[src/rtl/ow_frame_sequencer_if.sv]
// ow_frame_sequencer_if: byte-stream, transmit and register-port signals
// between the 1-Wire front end / register bank and the frame sequencer.
// master: front end + register bank side. slave: the sequencer.
interface ow_frame_sequencer_if;
    logic       frame_start;
    logic       rx_valid;
    logic [7:0] rx_byte;
    logic       tx_req;
    logic [7:0] tx_byte;
    logic       tx_ack;
    logic       reg_we;
    logic       reg_re;
    logic [7:0] reg_addr;
    logic [7:0] reg_wdata;
    logic [7:0] reg_rdata;
    logic       busy;
    logic       done;
    logic       err;
    logic [1:0] err_code;

    modport master (
        output frame_start, rx_valid, rx_byte, tx_ack, reg_rdata,
        input  tx_req, tx_byte, reg_we, reg_re, reg_addr, reg_wdata,
               busy, done, err, err_code
    );

    modport slave (
        input  frame_start, rx_valid, rx_byte, tx_ack, reg_rdata,
        output tx_req, tx_byte, reg_we, reg_re, reg_addr, reg_wdata,
               busy, done, err, err_code
    );
endinterface

[src/rtl/ow_frame_sequencer.sv]
// ow_frame_sequencer: parses the RW/quantity/address header from the 1-Wire
// byte stream and runs register writes or fetch-and-transmit reads.
// Optional feature macro OW_SEQ_CRC_EN: header CRC8 byte check and a trailing
// CRC8 byte after read data.
//
// state     | meaning
// IDLE      | no frame, waiting for frame_start
// HDR0      | waiting for RW/quantity byte
// HDR1      | waiting for start address byte
// CRC_CHK   | waiting for header CRC byte (CRC build only)
// WR_DATA   | one register write per received byte
// RD_FETCH  | issue reg_re at current address
// RD_WAIT   | read strobe in flight
// RD_CAP    | read data valid, load tx_byte and raise tx_req
// RD_SEND   | holding tx_req until tx_ack
// CRC_TX    | transmitting CRC of sent data (CRC build only)
// DONE      | frame finished, done pulse
// ERR       | abort, error flag set
module ow_frame_sequencer #(
    parameter int TIMEOUT_CYCLES = 30000,
    parameter int CNT_W          = 16
) (
    input logic           clk,
    input logic           rst_n,
    ow_frame_sequencer_if.slave bus
);

`ifdef OW_SEQ_CRC_EN
    typedef enum logic [3:0] {
        S_IDLE, S_HDR0, S_HDR1, S_CRC_CHK, S_WR_DATA, S_RD_FETCH,
        S_RD_WAIT, S_RD_CAP, S_RD_SEND, S_CRC_TX, S_DONE, S_ERR
    } state_t;
`else
    typedef enum logic [3:0] {
        S_IDLE, S_HDR0, S_HDR1, S_WR_DATA, S_RD_FETCH,
        S_RD_WAIT, S_RD_CAP, S_RD_SEND, S_DONE, S_ERR
    } state_t;
`endif

    state_t           r_state;
    logic             r_rw;
    logic [6:0]       r_qty;
    logic [7:0]       r_addr;
    logic [CNT_W-1:0] r_tmo;
    logic             r_tx_req;
    logic [7:0]       r_tx_byte;
    logic             r_reg_we;
    logic             r_reg_re;
    logic [7:0]       r_reg_addr;
    logic [7:0]       r_reg_wdata;
    logic             r_done;
    logic             r_err;
    logic [1:0]       r_err_code;
`ifdef OW_SEQ_CRC_EN
    logic [7:0]       r_crc;
`endif

    logic w_cnt_en;
    logic w_tmo_hit;
    logic w_rd_phase;

    function automatic state_t dispatch(input logic rw, input logic [6:0] qty);
        if (qty == 7'd0) return S_DONE;
        return rw ? S_RD_FETCH : S_WR_DATA;
    endfunction

`ifdef OW_SEQ_CRC_EN
    // Dallas/Maxim CRC8, reflected polynomial 0x8C, LSB first.
    function automatic logic [7:0] crc8_step(input logic [7:0] crc, input logic [7:0] data);
        logic [7:0] c;
        c = crc;
        for (int i = 0; i < 8; i++) begin
            if (c[0] ^ data[i]) c = (c >> 1) ^ 8'h8C;
            else                c = c >> 1;
        end
        return c;
    endfunction
`endif

    assign w_cnt_en   = (r_state == S_HDR0) || (r_state == S_HDR1) ||
`ifdef OW_SEQ_CRC_EN
                        (r_state == S_CRC_CHK) ||
`endif
                        (r_state == S_WR_DATA) || (r_state == S_RD_SEND);
    assign w_tmo_hit  = (r_tmo == CNT_W'(TIMEOUT_CYCLES - 1));
    assign w_rd_phase = (r_state == S_RD_FETCH) || (r_state == S_RD_WAIT) ||
`ifdef OW_SEQ_CRC_EN
                        (r_state == S_CRC_TX) ||
`endif
                        (r_state == S_RD_CAP) || (r_state == S_RD_SEND);

    assign bus.tx_req    = r_tx_req;
    assign bus.tx_byte   = r_tx_byte;
    assign bus.reg_we    = r_reg_we;
    assign bus.reg_re    = r_reg_re;
    assign bus.reg_addr  = r_reg_addr;
    assign bus.reg_wdata = r_reg_wdata;
    assign bus.done      = r_done;
    assign bus.err       = r_err;
    assign bus.err_code  = r_err_code;
    assign bus.busy      = (r_state != S_IDLE) && (r_state != S_DONE) && (r_state != S_ERR);

    // Frame sequencing FSM with registered strobes, tx handshake and error flags.
    always_ff @(posedge clk or negedge rst_n) begin
        if (!rst_n) begin
            r_state     <= S_IDLE;
            r_rw        <= 1'b0;
            r_qty       <= '0;
            r_addr      <= '0;
            r_tmo       <= '0;
            r_tx_req    <= 1'b0;
            r_tx_byte   <= '0;
            r_reg_we    <= 1'b0;
            r_reg_re    <= 1'b0;
            r_reg_addr  <= '0;
            r_reg_wdata <= '0;
            r_done      <= 1'b0;
            r_err       <= 1'b0;
            r_err_code  <= '0;
`ifdef OW_SEQ_CRC_EN
            r_crc       <= '0;
`endif
        end else begin
            r_reg_we <= 1'b0;
            r_reg_re <= 1'b0;
            r_done   <= 1'b0;
            // Every state change in a counting state is caused by rx_valid or
            // tx_ack, and non-counting states hold the counter at zero, so this
            // also clears the counter on state entry.
            r_tmo <= (w_cnt_en && !bus.rx_valid && !bus.tx_ack) ? r_tmo + CNT_W'(1) : '0;

            if (bus.frame_start) begin
                r_state    <= S_HDR0;
                r_err      <= 1'b0;
                r_err_code <= 2'd0;
                r_tx_req   <= 1'b0;
                r_tmo      <= '0;
`ifdef OW_SEQ_CRC_EN
                r_crc      <= '0;
`endif
            end else if (w_cnt_en && w_tmo_hit && !bus.rx_valid && !bus.tx_ack) begin
                r_state    <= S_ERR;
                r_err      <= 1'b1;
                r_err_code <= 2'd1;
                r_tx_req   <= 1'b0;
            end else if (w_rd_phase && bus.rx_valid) begin
                r_state    <= S_ERR;
                r_err      <= 1'b1;
                r_err_code <= 2'd2;
                r_tx_req   <= 1'b0;
            end else begin
                case (r_state)
                    S_HDR0: if (bus.rx_valid) begin
                        r_rw    <= bus.rx_byte[7];
                        r_qty   <= bus.rx_byte[6:0];
`ifdef OW_SEQ_CRC_EN
                        r_crc   <= crc8_step(r_crc, bus.rx_byte);
`endif
                        r_state <= S_HDR1;
                    end
                    S_HDR1: if (bus.rx_valid) begin
                        r_addr  <= bus.rx_byte;
`ifdef OW_SEQ_CRC_EN
                        r_crc   <= crc8_step(r_crc, bus.rx_byte);
                        r_state <= S_CRC_CHK;
`else
                        r_state <= dispatch(r_rw, r_qty);
`endif
                    end
`ifdef OW_SEQ_CRC_EN
                    S_CRC_CHK: if (bus.rx_valid) begin
                        if (bus.rx_byte == r_crc) begin
                            // Reuse the CRC register for the read-data trailer.
                            r_crc   <= '0;
                            r_state <= dispatch(r_rw, r_qty);
                        end else begin
                            r_state    <= S_ERR;
                            r_err      <= 1'b1;
                            r_err_code <= 2'd3;
                        end
                    end
`endif
                    S_WR_DATA: if (bus.rx_valid) begin
                        r_reg_we    <= 1'b1;
                        r_reg_addr  <= r_addr;
                        r_reg_wdata <= bus.rx_byte;
                        r_addr      <= r_addr + 8'd1;
                        r_qty       <= r_qty - 7'd1;
                        if (r_qty == 7'd1) r_state <= S_DONE;
                    end
                    S_RD_FETCH: begin
                        r_reg_re   <= 1'b1;
                        r_reg_addr <= r_addr;
                        r_state    <= S_RD_WAIT;
                    end
                    S_RD_WAIT: r_state <= S_RD_CAP;
                    S_RD_CAP: begin
                        r_tx_byte <= bus.reg_rdata;
                        r_tx_req  <= 1'b1;
`ifdef OW_SEQ_CRC_EN
                        r_crc     <= crc8_step(r_crc, bus.reg_rdata);
`endif
                        r_state   <= S_RD_SEND;
                    end
                    S_RD_SEND: if (bus.tx_ack) begin
                        r_tx_req <= 1'b0;
                        r_addr   <= r_addr + 8'd1;
                        r_qty    <= r_qty - 7'd1;
                        if (r_qty == 7'd1) begin
`ifdef OW_SEQ_CRC_EN
                            r_state <= S_CRC_TX;
`else
                            // done follows the last ack directly; DONE sees it set.
                            r_done  <= 1'b1;
                            r_state <= S_DONE;
`endif
                        end else begin
                            r_state <= S_RD_FETCH;
                        end
                    end
`ifdef OW_SEQ_CRC_EN
                    S_CRC_TX: begin
                        if (!r_tx_req) begin
                            r_tx_req  <= 1'b1;
                            r_tx_byte <= r_crc;
                        end else if (bus.tx_ack) begin
                            r_tx_req <= 1'b0;
                            r_done   <= 1'b1;
                            r_state  <= S_DONE;
                        end
                    end
`endif
                    // Read frames enter with done already pulsing; others pulse it here.
                    S_DONE: begin
                        r_done  <= ~r_done;
                        r_state <= S_IDLE;
                    end
                    S_ERR:   r_state <= S_IDLE;
                    default: r_state <= S_IDLE;
                endcase
            end
        end
    end

endmodule

[src/flat_wrapper.sv]
// flat-port wrapper written by rule: the top's interface ports become plain ports
module ow_frame_sequencer_flat 
#(
    parameter int TIMEOUT_CYCLES = 30000,
    parameter int CNT_W          = 16
)
  (clk, rst_n, bus_frame_start, bus_rx_valid, bus_rx_byte, bus_tx_ack, bus_reg_rdata, bus_tx_req, bus_tx_byte, bus_reg_we, bus_reg_re, bus_reg_addr, bus_reg_wdata, bus_busy, bus_done, bus_err, bus_err_code);
  ow_frame_sequencer_if bus_i ();
  input logic clk;
  input logic rst_n;
  input wire logic [$bits(bus_i.frame_start)-1:0] bus_frame_start;
  input wire logic [$bits(bus_i.rx_valid)-1:0] bus_rx_valid;
  input wire logic [$bits(bus_i.rx_byte)-1:0] bus_rx_byte;
  input wire logic [$bits(bus_i.tx_ack)-1:0] bus_tx_ack;
  input wire logic [$bits(bus_i.reg_rdata)-1:0] bus_reg_rdata;
  output wire logic [$bits(bus_i.tx_req)-1:0] bus_tx_req;
  output wire logic [$bits(bus_i.tx_byte)-1:0] bus_tx_byte;
  output wire logic [$bits(bus_i.reg_we)-1:0] bus_reg_we;
  output wire logic [$bits(bus_i.reg_re)-1:0] bus_reg_re;
  output wire logic [$bits(bus_i.reg_addr)-1:0] bus_reg_addr;
  output wire logic [$bits(bus_i.reg_wdata)-1:0] bus_reg_wdata;
  output wire logic [$bits(bus_i.busy)-1:0] bus_busy;
  output wire logic [$bits(bus_i.done)-1:0] bus_done;
  output wire logic [$bits(bus_i.err)-1:0] bus_err;
  output wire logic [$bits(bus_i.err_code)-1:0] bus_err_code;
  assign bus_i.frame_start = bus_frame_start;
  assign bus_i.rx_valid = bus_rx_valid;
  assign bus_i.rx_byte = bus_rx_byte;
  assign bus_i.tx_ack = bus_tx_ack;
  assign bus_i.reg_rdata = bus_reg_rdata;
  assign bus_tx_req = bus_i.tx_req;
  assign bus_tx_byte = bus_i.tx_byte;
  assign bus_reg_we = bus_i.reg_we;
  assign bus_reg_re = bus_i.reg_re;
  assign bus_reg_addr = bus_i.reg_addr;
  assign bus_reg_wdata = bus_i.reg_wdata;
  assign bus_busy = bus_i.busy;
  assign bus_done = bus_i.done;
  assign bus_err = bus_i.err;
  assign bus_err_code = bus_i.err_code;
  ow_frame_sequencer #(.TIMEOUT_CYCLES(TIMEOUT_CYCLES), .CNT_W(CNT_W)) u_core (.clk(clk), .rst_n(rst_n), .bus(bus_i));
endmodule
[config.mk]
export PLATFORM = asap7
export DESIGN_NAME = ow_frame_sequencer_flat
export DESIGN_NICKNAME = d
export VERILOG_FILES = /design/src/rtl/ow_frame_sequencer_if.sv /design/src/rtl/ow_frame_sequencer.sv /design/src/flat_wrapper.sv
export SDC_FILE = /design/constraint.sdc
export NUM_CORES = 1
export LEC_CHECK = 0
export BUFFER_PORTS_ARGS = -buffer_cell BUFx2_ASAP7_75t_R
export CORE_ASPECT_RATIO = 1.25
export CORE_MARGIN = 1.5
export CORE_UTILIZATION = 44
export CORNER = TC
export CTS_BUF_LIST = BUFx4_ASAP7_75t_R
export DETAILED_ROUTE_END_ITERATION = 7
export PLACE_DENSITY = 0.7
export SLEW_MARGIN = 20
export SYNTH_ARGS = -nofsm -noshare
export SYNTH_HDL_FRONTEND = slang
export SYNTH_SLANG_ARGS = --single-unit
[constraint.sdc]
# times in ps, capacitances in fF
create_clock -name clk -period 390 [get_ports clk]
set_clock_uncertainty 5 [all_clocks]
set_input_delay 19.5 -clock clk [delete_from_list [all_inputs] [get_ports clk]]
set_output_delay 19.5 -clock clk [all_outputs]
set_load 0.5 [all_outputs]
# Word-level counts from Yosys, hierarchy flattened
# Index checks and enable logic that the tools add are counted.
# totals
register_bits	67
in_bits	21
output_inout_bits	32
elab_cells	130
# op_classes
n_addsub	3
eq_ne	21
muxes	57
bitwise_logic	4
n_reduce_logical	31
# op_table
cell	n
two-way mux 4 bit	11
two-way mux 16 bit	2
two-way mux 8 bit	4
case mux 4 bit (7 select lines)	1
two-way mux 1 bit	27
inequality test 5 bit, second input constant	5
case mux 8 bit (3 select lines)	1
two-way mux 7 bit	3
case mux 7 bit (3 select lines)	1
AND reduction 5 bit	4
adder 16 x 1 -> 16 bit, second input constant	1
== test 16 x 15 -> 1 bit, second input constant	1
== test 4 x 3 -> 1 bit, second input constant	4
case mux 8 bit (2 select lines)	1
AND reduction 7 bit	2
nonzero test 3 bit	3
adder 8 x 1 -> 8 bit, second input constant	1
== test 4 x 2 -> 1 bit, second input constant	2
logical AND 1 bit	8
inequality test 2 bit, second input constant	4
inequality test 4 bit, second input constant	2
== test 7 x 1 -> 1 bit, second input constant	1
logical NOT 7 bit	1
subtractor 7 x 1 -> 7 bit, second input constant	1
other kinds (13)	25

# Longest topological paths before layout
# Gate-level depths: netlist of run 1.
# depth
word_depth	15
ltp_mapped	7
ltp_nobuf	5

# Least setup slack after synthesis of run 1
# No wires, ideal clock.
# synth_timing
path_type	flip-flop to flip-flop
start	register u_core.r_tmo[0]
end	register u_core.r_tmo[15]
setup_ps	18.5
t_arrival_ps	294.9
t_required_ps	366.5
slack_ps	71.6
stages_incl_launch_ff	6
n_path_buf	0
synth_period_minus_slack_ps	318.4
cell_sequence	DFFASRHQNx1 OR5x1 OR5x1 OR4x1 XOR2x2 AND2x4
# synth_between
elab_chain_cells	3
# synth_rtl
element	line_no	source
start, declared	ow_frame_sequencer.sv:44	logic [CNT_W-1:0] r_tmo;
start signal, assigned	ow_frame_sequencer.sv:130	r_tmo <= (w_cnt_en && !bus.rx_valid && !bus.tx_ack) ? r_tmo + CNT_W'(1) : '0;
adder 16 x 1 -> 16 bit	ow_frame_sequencer.sv:130	
two-way mux 16 bit	ow_frame_sequencer.sv:130	
two-way mux 16 bit	ow_frame_sequencer.sv:132	if (bus.frame_start) begin
# Every way passes these cells.
# A chain may end at the register's enable or synchronous reset.

# Worst setup path after layout of run 1
# Same ends and word-level chain as after synthesis.

==> metrics, run 1 <==
number of H-tree levels=3; violation count after the first detailed-route iteration=122; clock power share=0.146; amount of wire on M4 after detailed routing=about 98 um; critical path data required time=432 ps; post-synth design cell area=around 55 um^2; # diodes=0; clk slew on worst S/H paths=23 ps; Peak supply drop=4.15 mV; DIE HEIGHT=15.5 um; total wire length after detailed routing=between 1000 and 1500 um; power density normalized to cell area=between 10000 and 15000 nW/um^2; data arrival time of the critical path=378 ps; slowest cell delay on critical path=approximately 80 ps; Critical path buffers and inverters=0; net switching power=0.329 mW; LEAKAGE=45.8 nW; Detailed Routing Iterations Pass 1=2; number of warnings printed during yosys synthesis=1; Synth Area per Inst=0.140 um^2; Core Region=121 um^2; Least-Margin Pin Slew=between 100 and 150 ps; via/cell ratio=~6.6; Hold WS=~3.9 ps; number of global-route vias before repair=3903; max frequency=2980 MHz; endpoints failing hold=0; largest fanout on the critical path=6; min-delay worst type=in2reg; origin of the critical flop-to-flop path=u_core.r_tmo[0]; FF+latch count, synth=67; length of routed M3 wiring=~580 um; TritonCTS Sinks=67; most frequent standard cell in the layout excluding fill and tap cells=BUFx2; cell internal power dissipation=0.524 mW; net count reported at finish=563; share of power burned in registers=0.376; Setup TNS=0 ps; total global-route track usage=0.0704; final setup vio count=0; CP max stage cell=DFFASRHQNx1; Final min period=336 ps; number of placement rows=45; Final Max Tran Viols=0; global placement routability congestion=0.533; input/output buffers=52; largest buffer count on any clock path=2; final worst path period share=0.862; clock insertion delay at the later pin of the skew report=63 ps; die area=between 200 and 250 um^2; instance count of the mapped netlist=391; antenna-violating nets left=0; starting utilization of the core area=0.454; number of top-level design ports=53; type of element launching the critical path=flip-flop; number of maximum-capacitance violations=0; horizontal die dimension=roughly 13 um; Top cell by count, worst path=OR5x1; launching element of the worst setup path=u_core.r_tmo[0]; clock tree from TritonCTS=done; hold path startpoint=bus_frame_start; global-route congestion overflow total=0; Max-Slew Margin vs Limit=0.631; DP Area=63.9 um^2; portion of the post-synthesis area used by sequential elements=0.463; total clock buffers created by CTS=9; root buffer cell=BUFx4; Worst Path Class, Setup=reg2reg; biggest area consumer among synthesized cells=DFFASRHQNx1; switching share of power=0.385; top cells by area in the synthesized netlist=DFFASRHQNx1 (46%), AO21x1 (5.4%), OA21x2 (5.2%); post-detailed-route wirelength per cell=between 1.5 and 2 um; wire length of the first global-routing pass=1850 um; relative area change from synthesis to final layout=23.2%; dominant delay contributor by cell family on the critical path=simple AND/OR/NAND/NOR gates; Yosys top cell area share=0.463; proportion of power drawn by combinational gates=0.478; RSZ-0062 raised after global routing=false; estimated wirelength of the detail-placed design=835 um; top library cells by usage in the layout, fill and taps aside=BUFx2 (78), DFFASRHQNx1 (67), TIEHIx1 (67); count of different cell masters after synthesis=33; final design instance area without fill=67.5 um^2; cell chain of the critical path=OR5x1, OR5x1, OR4x1, XOR2x2, AND2x4; endpoint type of the worst setup path=flip-flop; outcome=complete, no violations; routed length on M2=roughly 430 um; Power, Total=0.853 mW; # DRC=0; fraction of layout cells with a size suffix above 1=0.329; routed via count=approximately 4.2k; setup fix buffers added after clock tree synthesis=0; pin count of the biggest net entering global routing=around 70
[power groups by stage]
stage / Sequential, mW / Combinational (mW) / Clock, mW
after global routing: 0.324 / 0.430 / 0.132
after detailed placement: 0.325 / 0.402 / 0
after CTS: 0.320 / 0.408 / 0.126
final: 0.320 / 0.408 / 0.125
after global placement: 0.324 / 0.398 / 0
after floorplan: 0.312 / 0.321 / 0
[cell type report]
cell class / instances / area [um^2]
clock buffers: 10 / 1.02
multi-input cells: 252 / 25.8
inverters: 55 / 2.42
flip-flops and latches: 67 / 25.4
repair buffers: 90 / 6.97
tie cells: 67 / 2.93
clock inverters: 6 / 0.394
fillers: 640 / 53.2
well taps: 90 / 2.62
[registers in the layout, indices dropped and copies added, names as in the netlist, 2 cells and up]
signal and cells:
u_core.r_tmo 16, u_core.bus.reg_addr 8, u_core.bus.reg_wdata 8, u_core.bus.tx_byte 8
u_core.r_addr 8, u_core.r_qty 7, u_core.r_state 4, u_core.bus.err_code 2
[what timing repair did]
action,in CTS,in global routing
resized for setup,0,0
endpoints found under the hold margin,30,32
endpoints found under the setup margin,0,0
hold buffers,24,2
[layer usage]
| layer | GRT usage | part of all wire |
|---|---|---|
| M3 | 0.142 | 0.51 |
| M2 | 0.157 | 0.38 |
| M5 | 0.0250 | 0.028 |
| M6 | 0 | 0 |
| M7 | 0 | 0 |
| M4 | 0.0194 | 0.086 |
[stage by stage]
stage / instances / setup slack, ps / util
3_5_place_dp: 594 / 60.9 / 0.529
3_3_place_gp: 594 / 65.4 / 0.529
2_1_floorplan: 457 / 71.6 / -
5_1_grt: 637 / 46.4 / 0.559
4_1_cts: 634 / 55.8 / 0.556
6_report: 637 / 53.9 / 0.559
[Yosys cell counts]
library cell / count
NOR3x1: 4
AOI21x1: 7
NAND3x1: 2
AND3x1: 30
OR5x1: 8
MAJx2: 2
OA21x2: 28
AND5x1: 3
TIEHIx1: 1
AO31x2: 2
AND2x2: 21
INVx2: 1
NOR2x1: 8
OA31x2: 2
AO22x1: 5
OR3x1: 13
BUFx3: 2
OAI22x1: 2
AO32x1: 4
NAND2x1: 29
OR2x2: 7
AOI22x1: 2
OA211x2: 6
XOR2x2: 3
INVx1: 54
AO21x1: 34
DFFASRHQNx1: 67
AND4x1: 6
OAI21x1: 6
AND2x4: 1
OR4x1: 16
BUFx2: 14
NAND3x2: 1
[path summary, 6_finish.rpt]
| path | endpoint | slack (ps) | cells after the start |
|---|---|---|---|
| min reg2reg | u_core.r_addr[5] | 59 | 1 |
| min | u_core.bus.reg_re | 4 | 3 |
| min in group asynchronous | u_core.bus.reg_addr[7] | 6 | 4 |
| max reg2reg | u_core.r_tmo[15] | 54 | 5 |
| max in group asynchronous | u_core.r_addr[6] | 281 | 5 |
| max | u_core.r_tmo[15] | 54 | 5 |
[cell families after synthesis]
kind of cell             count (synthesis)  synth area share
AND/OR/NAND/NOR                        149             0.262
flip-flops                              67             0.463
other                                    1          0.000798
buffers and inverters                   71            0.0659
adder cells (fa/ha/maj)                  2           0.00479
XOR/XNOR                                 3           0.00877
AO/OA/AOI/OAI                           98             0.194
[worst min-delay path, delay by kind of cell]
family / cells / cell delay (ps)
simple gates: 1 / 34
buf+inv: 2 / 31
Power figures use the tool's default switching activity.
==> run 2: changes to the inputs <==
--- a/config.mk
+++ b/config.mk
@@ -13,6 +13,7 @@
 export CTS_BUF_LIST = BUFx4_ASAP7_75t_R
 export DETAILED_ROUTE_END_ITERATION = 7
 export PLACE_DENSITY = 0.7
+export SKIP_LAST_GASP = 1
 export SLEW_MARGIN = 20
 export SYNTH_ARGS = -nofsm -noshare
 export SYNTH_HDL_FRONTEND = slang
==> constraint.sdc (replaced) <==
# times in ps, capacitances in fF
create_clock -name clk -period 346 [get_ports clk]
set_clock_uncertainty 5 [all_clocks]
set_input_delay 17.3 -clock clk [delete_from_list [all_inputs] [get_ports clk]]
set_output_delay 17.3 -clock clk [all_outputs]
set_load 0.5 [all_outputs]
==> run 2 against run 1 <==
  * Critical path type unchanged
  * Sequential cell count unchanged
  * Sequential power increased by 12%
  * Worst setup slack got worse by 28 ps
  * Total power increased by 12%
  * Utilization increased by 0.097 points
  * Global-route usage increased by 0.24 points
  * Via count decreased by 0.99%
  * Count of clock-buffer cells in the layout unchanged
  * Clock power increased by 7%
  * Largest power group unchanged
  * First-iteration DRC count increased by 7.4%
==> metrics, run 2 (synthesis gave the netlist of run 1 again) <==
Core Region=121 um^2 (unchanged); Setup TNS=0 ps (unchanged); dominant delay contributor by cell family on the critical path=simple AND/OR/NAND/NOR gates (unchanged); die area=201 um^2 (unchanged); Max-Slew Margin vs Limit=0.483 (was 0.631); relative area change from synthesis to final layout=23.4% (was 23.2%); fraction of layout cells with a size suffix above 1=0.334 (was 0.329); starting utilization of the core area=0.454 (unchanged); Non-Filler Instances=641 (was 637); # DRC=0 (unchanged); Final min period=320 ps (was 336 ps); clock insertion delay at the later pin of the skew report=62 ps (was 63 ps); number of maximum-capacitance violations=0 (unchanged); total clock buffers created by CTS=9 (unchanged); net count reported at finish=568 (was 563); Power, Total=0.955 mW (was 0.853 mW); Worst Path Class, Setup=reg2reg (unchanged); Peak supply drop=4.95 mV (was 4.15 mV); endpoint type of the worst setup path=flip-flop (unchanged); power density normalized to cell area=14100 nW/um^2 (was 12600 nW/um^2); total wire length after detailed routing=1190 um (was 1140 um); number of top-level design ports=53 (unchanged); DIE HEIGHT=15.5 um (unchanged); number of placement rows=45 (unchanged); RSZ-0062 raised after global routing=false (unchanged); violation count after the first detailed-route iteration=131 (was 122); Detailed Routing Iterations Pass 1=4 (was 2); wire length of the first global-routing pass=1910 um (was 1850 um); CP max stage cell=DFFASRHQNx1 (unchanged); cell chain of the critical path=OR5x1, OR5x1, OR4x1, XOR2x2, AND2x4 (unchanged); critical path data required time=386 ps (was 432 ps); Least-Margin Pin Slew=165 ps (was 118 ps); LEAKAGE=46.0 nW (was 45.8 nW); Final Max Tran Viols=0 (unchanged); largest buffer count on any clock path=2 (unchanged); largest fanout on the critical path=5 (was 6); routed via count=4188 (was 4230); final worst path period share=0.926 (was 0.862); root buffer cell=BUFx4 (unchanged); number of global-route vias before repair=3999 (was 3903); number of cells after detailed placement=597 (was 594); Largest Register=u_core.r_tmo (unchanged); number of H-tree levels=3 (unchanged); post-detailed-route wirelength per cell=1.85 um (was 1.79 um); global-route congestion overflow total=0 (unchanged); antenna-violating nets left=0 (unchanged); Critical path buffers and inverters=0 (unchanged); pin count of the biggest net entering global routing=37 (was 68); input/output buffers=52 (unchanged); global placement routability congestion=0.524 (was 0.533); min-delay worst type=in2reg (unchanged); endpoints failing hold=0 (unchanged); setup fix buffers added after clock tree synthesis=0 (unchanged); most frequent standard cell in the layout excluding fill and tap cells=BUFx2 (unchanged); length of routed M3 wiring=619 um (was 580 um); Hold WS=4.31 ps (was 3.92 ps); horizontal die dimension=13.0 um (unchanged); type of element launching the critical path=flip-flop (unchanged); TritonCTS Sinks=67 (unchanged); top library cells by usage in the layout, fill and taps aside=BUFx2 (81), DFFASRHQNx1 (67), TIEHIx1 (67) (was BUFx2 (78), DFFASRHQNx1 (67), TIEHIx1 (67)); outcome=complete, no violations (unchanged); estimated wirelength of the detail-placed design=864 um (was 835 um); number of flip-flops under the largest register name=16 (unchanged); # diodes=0 (unchanged); amount of wire on M4 after detailed routing=90 um (was 98 um); clk slew on worst S/H paths=20 ps (was 23 ps); clock tree from TritonCTS=done (unchanged); routed length on M2=446 um (was 429 um); via/cell ratio=6.53 (was 6.64); total global-route track usage=0.0728 (was 0.0704); final setup vio count=0 (unchanged); Top cell by count, worst path=OR5x1 (unchanged); max frequency=3120 MHz (was 2980 MHz); data arrival time of the critical path=360 ps (was 378 ps); slowest cell delay on critical path=75 ps (was 81 ps)
==> run 2: worst paths after layout <==
kind | start | end | slack [ps] | cells after the start
worst max-delay path | u_core.r_tmo[2] | u_core.r_tmo[15] | 26 | 5
min in group asynchronous | rst_n | u_core.r_state[2] | 11 | 5
max in group asynchronous | rst_n | u_core.r_tmo[12] | 251 | 5
worst min-delay path | bus_rx_valid | u_core.bus.reg_re | 4 | 3
worst max register to register | u_core.r_tmo[2] | u_core.r_tmo[15] | 26 | 5
worst min register to register | u_core.r_addr[5] | u_core.r_addr[5] | 58 | 1
==> run 2: final cells by class <==
| cell class | count | area, um^2 |
|---|---|---|
| fillers | 667 | 53.1 |
| clock inverters | 5 | 0.292 |
| multi-input cells | 252 | 25.8 |
| inverters | 55 | 2.42 |
| well taps | 90 | 2.62 |
| flip-flops and latches | 67 | 25.4 |
| repair buffers | 95 | 7.19 |
| tie cells | 67 | 2.93 |
| clock buffers | 10 | 1.02 |
==> run 2: worst reg2reg max path, stage delays in order (launching register included) <==
cell and delay (ps):
DFFASRHQNx1 75, OR5x1 60, OR5x1 66, OR4x1 45, XOR2x2 36, AND2x4 18
==> run 2: metal layers <==
layer  share of wire  global-route usage  vias up
M7                 0                   0        -
M6                 0                   0        0
M5             0.025              0.0240        0
M4             0.076              0.0192       31
M3              0.52               0.151      215
M2              0.38               0.160     2341
M1                 -                   -     1601
==> run 2: stage by stage <==
step	instance area (um^2)	setup slack (ps)	utilization
after CTS	67.7	25.9	0.560
after floorplan	57.7	27.6	-
after global routing	67.7	19.4	0.560
final	67.7	25.6	0.560
after detailed placement	64.2	30.9	0.532
after global placement	64.2	33.7	0.532
==> run 2: report_power, final <==
group	switching, mW	total, mW	leakage (nW)	internal [mW]
Sequential	0.0596	0.360	10.9	0.300
Clock	0.0783	0.134	1.45	0.0553
Combinational	0.228	0.462	33.7	0.234
==> run 2: repair_timing <==
action,4_1_cts,5_1_grt
resized for setup,0,0
hold buffers,29,0
hold endpoints to repair,67,0
==> run 3: changes to the inputs <==
--- a/config.mk
+++ b/config.mk
@@ -5,6 +5,7 @@
 export SDC_FILE = /design/constraint.sdc
 export NUM_CORES = 1
 export LEC_CHECK = 0
+export ABC_AREA = 1
 export BUFFER_PORTS_ARGS = -buffer_cell BUFx2_ASAP7_75t_R
 export CORE_ASPECT_RATIO = 1.25
 export CORE_MARGIN = 1.5
@@ -14,7 +15,7 @@
 export DETAILED_ROUTE_END_ITERATION = 7
 export PLACE_DENSITY = 0.7
 export SKIP_LAST_GASP = 1
-export SLEW_MARGIN = 20
 export SYNTH_ARGS = -nofsm -noshare
 export SYNTH_HDL_FRONTEND = slang
 export SYNTH_SLANG_ARGS = --single-unit
+export TNS_END_PERCENT = 10
==> run 3 against run 2 <==
  * Worst setup slack lost 13 ps
  * Synthesized cell count grew 5.9%
  * First-iteration DRC count is 44% lower
  * Largest power group unchanged
  * Via count decreased by 4.0%
  * Total power decreased by 10%
  * Count of clock-buffer cells in the layout down 1
  * Maximum frequency decreased by 4.0%
  * Sequential share of layout area down 2.3 points
  * Critical endpoint is now u_core.bus.tx_byte[5]
  * Final cell count up 8.3%
  * Sequential cell count unchanged
  * Cell area is 6.7% higher
  * Global-route usage is 0.67 points lower
==> metrics, run 3 <==
pin count of the biggest net entering global routing=44 (was 37); global placement routability congestion=0.524 (about the same); portion of the post-synthesis area used by sequential elements=0.441 (was 0.463); Worst Path Class, Setup=reg2reg (unchanged); Final Max Tran Viols=0 (unchanged); Least-Margin Pin Slew=118 ps (was 165 ps); max frequency=3000 MHz (was 3120 MHz); most used standard cell by instance count after synthesis=INVx1 (was DFFASRHQNx1); wire length of the first global-routing pass=1820 um (was 1910 um); fraction of layout cells with a size suffix above 1=0.327 (was 0.334); number of maximum-capacitance violations=0 (unchanged); clock tree from TritonCTS=done (unchanged); clock insertion delay at the later pin of the skew report=63 ps (was 62 ps); die area=209 um^2 (was 201 um^2); final setup vio count=0 (unchanged); amount of wire on M4 after detailed routing=81 um (was 90 um); Top FF cell, synth=DFFASRHQNx1 (unchanged); via/cell ratio=5.79 (was 6.53); total wire length after detailed routing=1100 um (was 1190 um); net count reported at finish=618 (was 568); Detailed Routing Iterations Pass 1=3 (was 4); RSZ-0062 raised after global routing=false (unchanged); number of flip-flops under the largest register name=16 (unchanged); FF+latch count, synth=67 (unchanged); # DRC=0 (unchanged); biggest area consumer among synthesized cells=DFFASRHQNx1 (unchanged); number of H-tree levels=3 (unchanged); Synth Area per Inst=0.139 um^2 (was 0.140 um^2); final worst path period share=0.964 (was 0.926); number of warnings printed during yosys synthesis=1 (unchanged); Hold WS=2.71 ps (was 4.31 ps); DP Area=66.7 um^2 (was 64.2 um^2); violation count after the first detailed-route iteration=73 (was 131); count of different cell masters after synthesis=27 (was 33); estimated wirelength of the detail-placed design=821 um (was 864 um); clk slew on worst S/H paths=24 ps (was 20 ps); top cells by area in the synthesized netlist=DFFASRHQNx1 (44%), OAI21x1 (7.9%), NOR2x1 (6.8%) (was DFFASRHQNx1 (46%), AO21x1 (5.4%), OA21x2 (5.2%)); Commonest cells post-synth=INVx1 (69), DFFASRHQNx1 (67), NOR2x1 (45), NAND2x1 (41), OAI21x1 (39) (was DFFASRHQNx1 (67), INVx1 (54), AO21x1 (34), AND3x1 (30), NAND2x1 (29)); horizontal die dimension=13.2 um (was 13.0 um); number of cells after detailed placement=626 (was 597); power density normalized to cell area=11900 nW/um^2 (was 14100 nW/um^2); Largest Register=u_core.r_tmo (unchanged); largest buffer count on any clock path=2 (unchanged); antenna-violating nets left=0 (unchanged); DIE HEIGHT=15.8 um (was 15.5 um); most frequent standard cell in the layout excluding fill and tap cells=BUFx2 (unchanged); instance count of the mapped netlist=414 (was 391); outcome=complete, no violations (unchanged); number of placement rows=46 (was 45); Final min period=334 ps (was 320 ps); total clock buffers created by CTS=9 (unchanged); critical path data required time=386 ps (about the same); routed length on M2=379 um (was 446 um); # diodes=0 (unchanged); largest fanout on the critical path=9 (was 5); Core Region=127 um^2 (was 121 um^2); root buffer cell=BUFx4 (unchanged); type of element launching the critical path=flip-flop (unchanged); endpoint type of the worst setup path=flip-flop (unchanged); Peak supply drop=3.23 mV (was 4.95 mV); relative area change from synthesis to final layout=25.3% (was 23.4%); starting utilization of the core area=0.454 (about the same); top library cells by usage in the layout, fill and taps aside=BUFx2 (98), INVx1 (69), DFFASRHQNx1 (67), TIEHIx1 (67), NOR2x1 (45) (was BUFx2 (81), DFFASRHQNx1 (67), TIEHIx1 (67)); quantity of gates resized following cts=0 (unchanged); data arrival time of the critical path=374 ps (was 360 ps); global-route congestion overflow total=0 (unchanged); endpoints failing hold=0 (unchanged); Yosys top cell area share=0.441 (was 0.463); length of routed M3 wiring=600 um (was 619 um); Max-Slew Margin vs Limit=0.630 (was 0.483); post-detailed-route wirelength per cell=1.58 um (was 1.85 um); number of global-route vias before repair=3971 (was 3999); total global-route track usage=0.0661 (was 0.0728); Power, Total=0.856 mW (was 0.955 mW); LEAKAGE=51.7 nW (was 46.0 nW); Non-Filler Instances=694 (was 641); min-delay worst type=in2reg (unchanged); top layer used by detailed routing=M5 (unchanged); fraction of registers with async set/reset=1.00 (unchanged); post-synth design cell area=57.6 um^2 (was 54.8 um^2); number of top-level design ports=53 (unchanged); final design instance area without fill=72.2 um^2 (was 67.7 um^2); input/output buffers=52 (unchanged); routed via count=4020 (was 4188); TritonCTS Sinks=67 (unchanged)
## run 3: cell count changes after synthesis, moves of 10 or more
cell and delta:
AOI21x1 +10, OR4x1 -15, INVx1 +15, OAI21x1 +33, AO21x1 -10, NAND2x1 +12, NOR2x1 +37, NAND2x2 +10
AND3x1 -13
## run 3: path summary, 6_finish.rpt
check / cells past startpoint / slack (ps) / end / from
worst max-delay path: 10 / 12 / u_core.bus.tx_byte[5] / u_core.r_state[1]
worst min-delay path: 5 / 3 / u_core.bus.tx_byte[2] / bus_reg_rdata[2]
worst max register to register: 10 / 12 / u_core.bus.tx_byte[5] / u_core.r_state[1]
worst min register to register: 1 / 51 / u_core.bus.reg_addr[3] / u_core.r_addr[3]
max in group asynchronous: 5 / 270 / u_core.r_qty[2] / rst_n
min in group asynchronous: 5 / 14 / u_core.r_tmo[3] / rst_n
## run 3: per-stage QoR
step                      TNS, ps   util  setup WS [ps]
after floorplan                 0      -           15.4
after global placement          0  0.526           6.47
after detailed placement    -4.20  0.526          -2.23
after CTS                       0  0.566           10.2
after global routing            0  0.569          0.577
final                           0  0.569           12.3
## run 3: power by group
group          internal (mW)  total, mW  switching [mW]  leakage (nW)
logic                  0.185      0.387           0.202          39.0
clock network         0.0552      0.143          0.0882          1.66
registers              0.268      0.325          0.0574          11.0
total                  0.508      0.856           0.348          51.7
## run 3: cell type report
cell class	instances	area, um^2
Inverter	70	3.08
Fill cell	668	54.6
Tap cell	92	2.68
Sequential cell	67	25.4
Clock inverter	7	0.539
Clock buffer	9	0.919
Tie cell	67	2.93
Multi-Input combinational cell	261	27.2
Timing Repair Buffer	121	9.39
## run 3: routing by layer
layer  up-vias  GRT usage
M3         167      0.148
M4          41     0.0190
M5           0     0.0214
M1        1602          -
M6           0          0
M7           -          0
M2        2210      0.131
## run 3: cell families (layout without fill, tap and decap cells)
kind of cell	Yosys count	in the layout	synth area share
and+or+nand+nor	148	148	0.253
AOI/OAI and AO/OA	102	102	0.189
buffers and inverters	85	207	0.0856
DFF	67	67	0.441
xor gates and xnor gates	11	11	0.0306
other	1	67	0.000759
## run 3: critical path, stage by stage (launching register included)
cell         delay [ps]
DFFASRHQNx1          86
NAND2x2              24
OA21x2               32
NAND2x2              16
OAI21x1              23
NOR2x2               34
NAND2x2              27
BUFx6f               25
NOR2x1               11
BUFx2                20
AOI21x1              11
## run 3: timing repair
item / in CTS / in global routing
endpoints found under the setup margin: 2 / 4
pin swaps: 1 / 1
setup buffers: 4 / 2
endpoints found under the hold margin: 60 / 8
hold buffers: 43 / 3
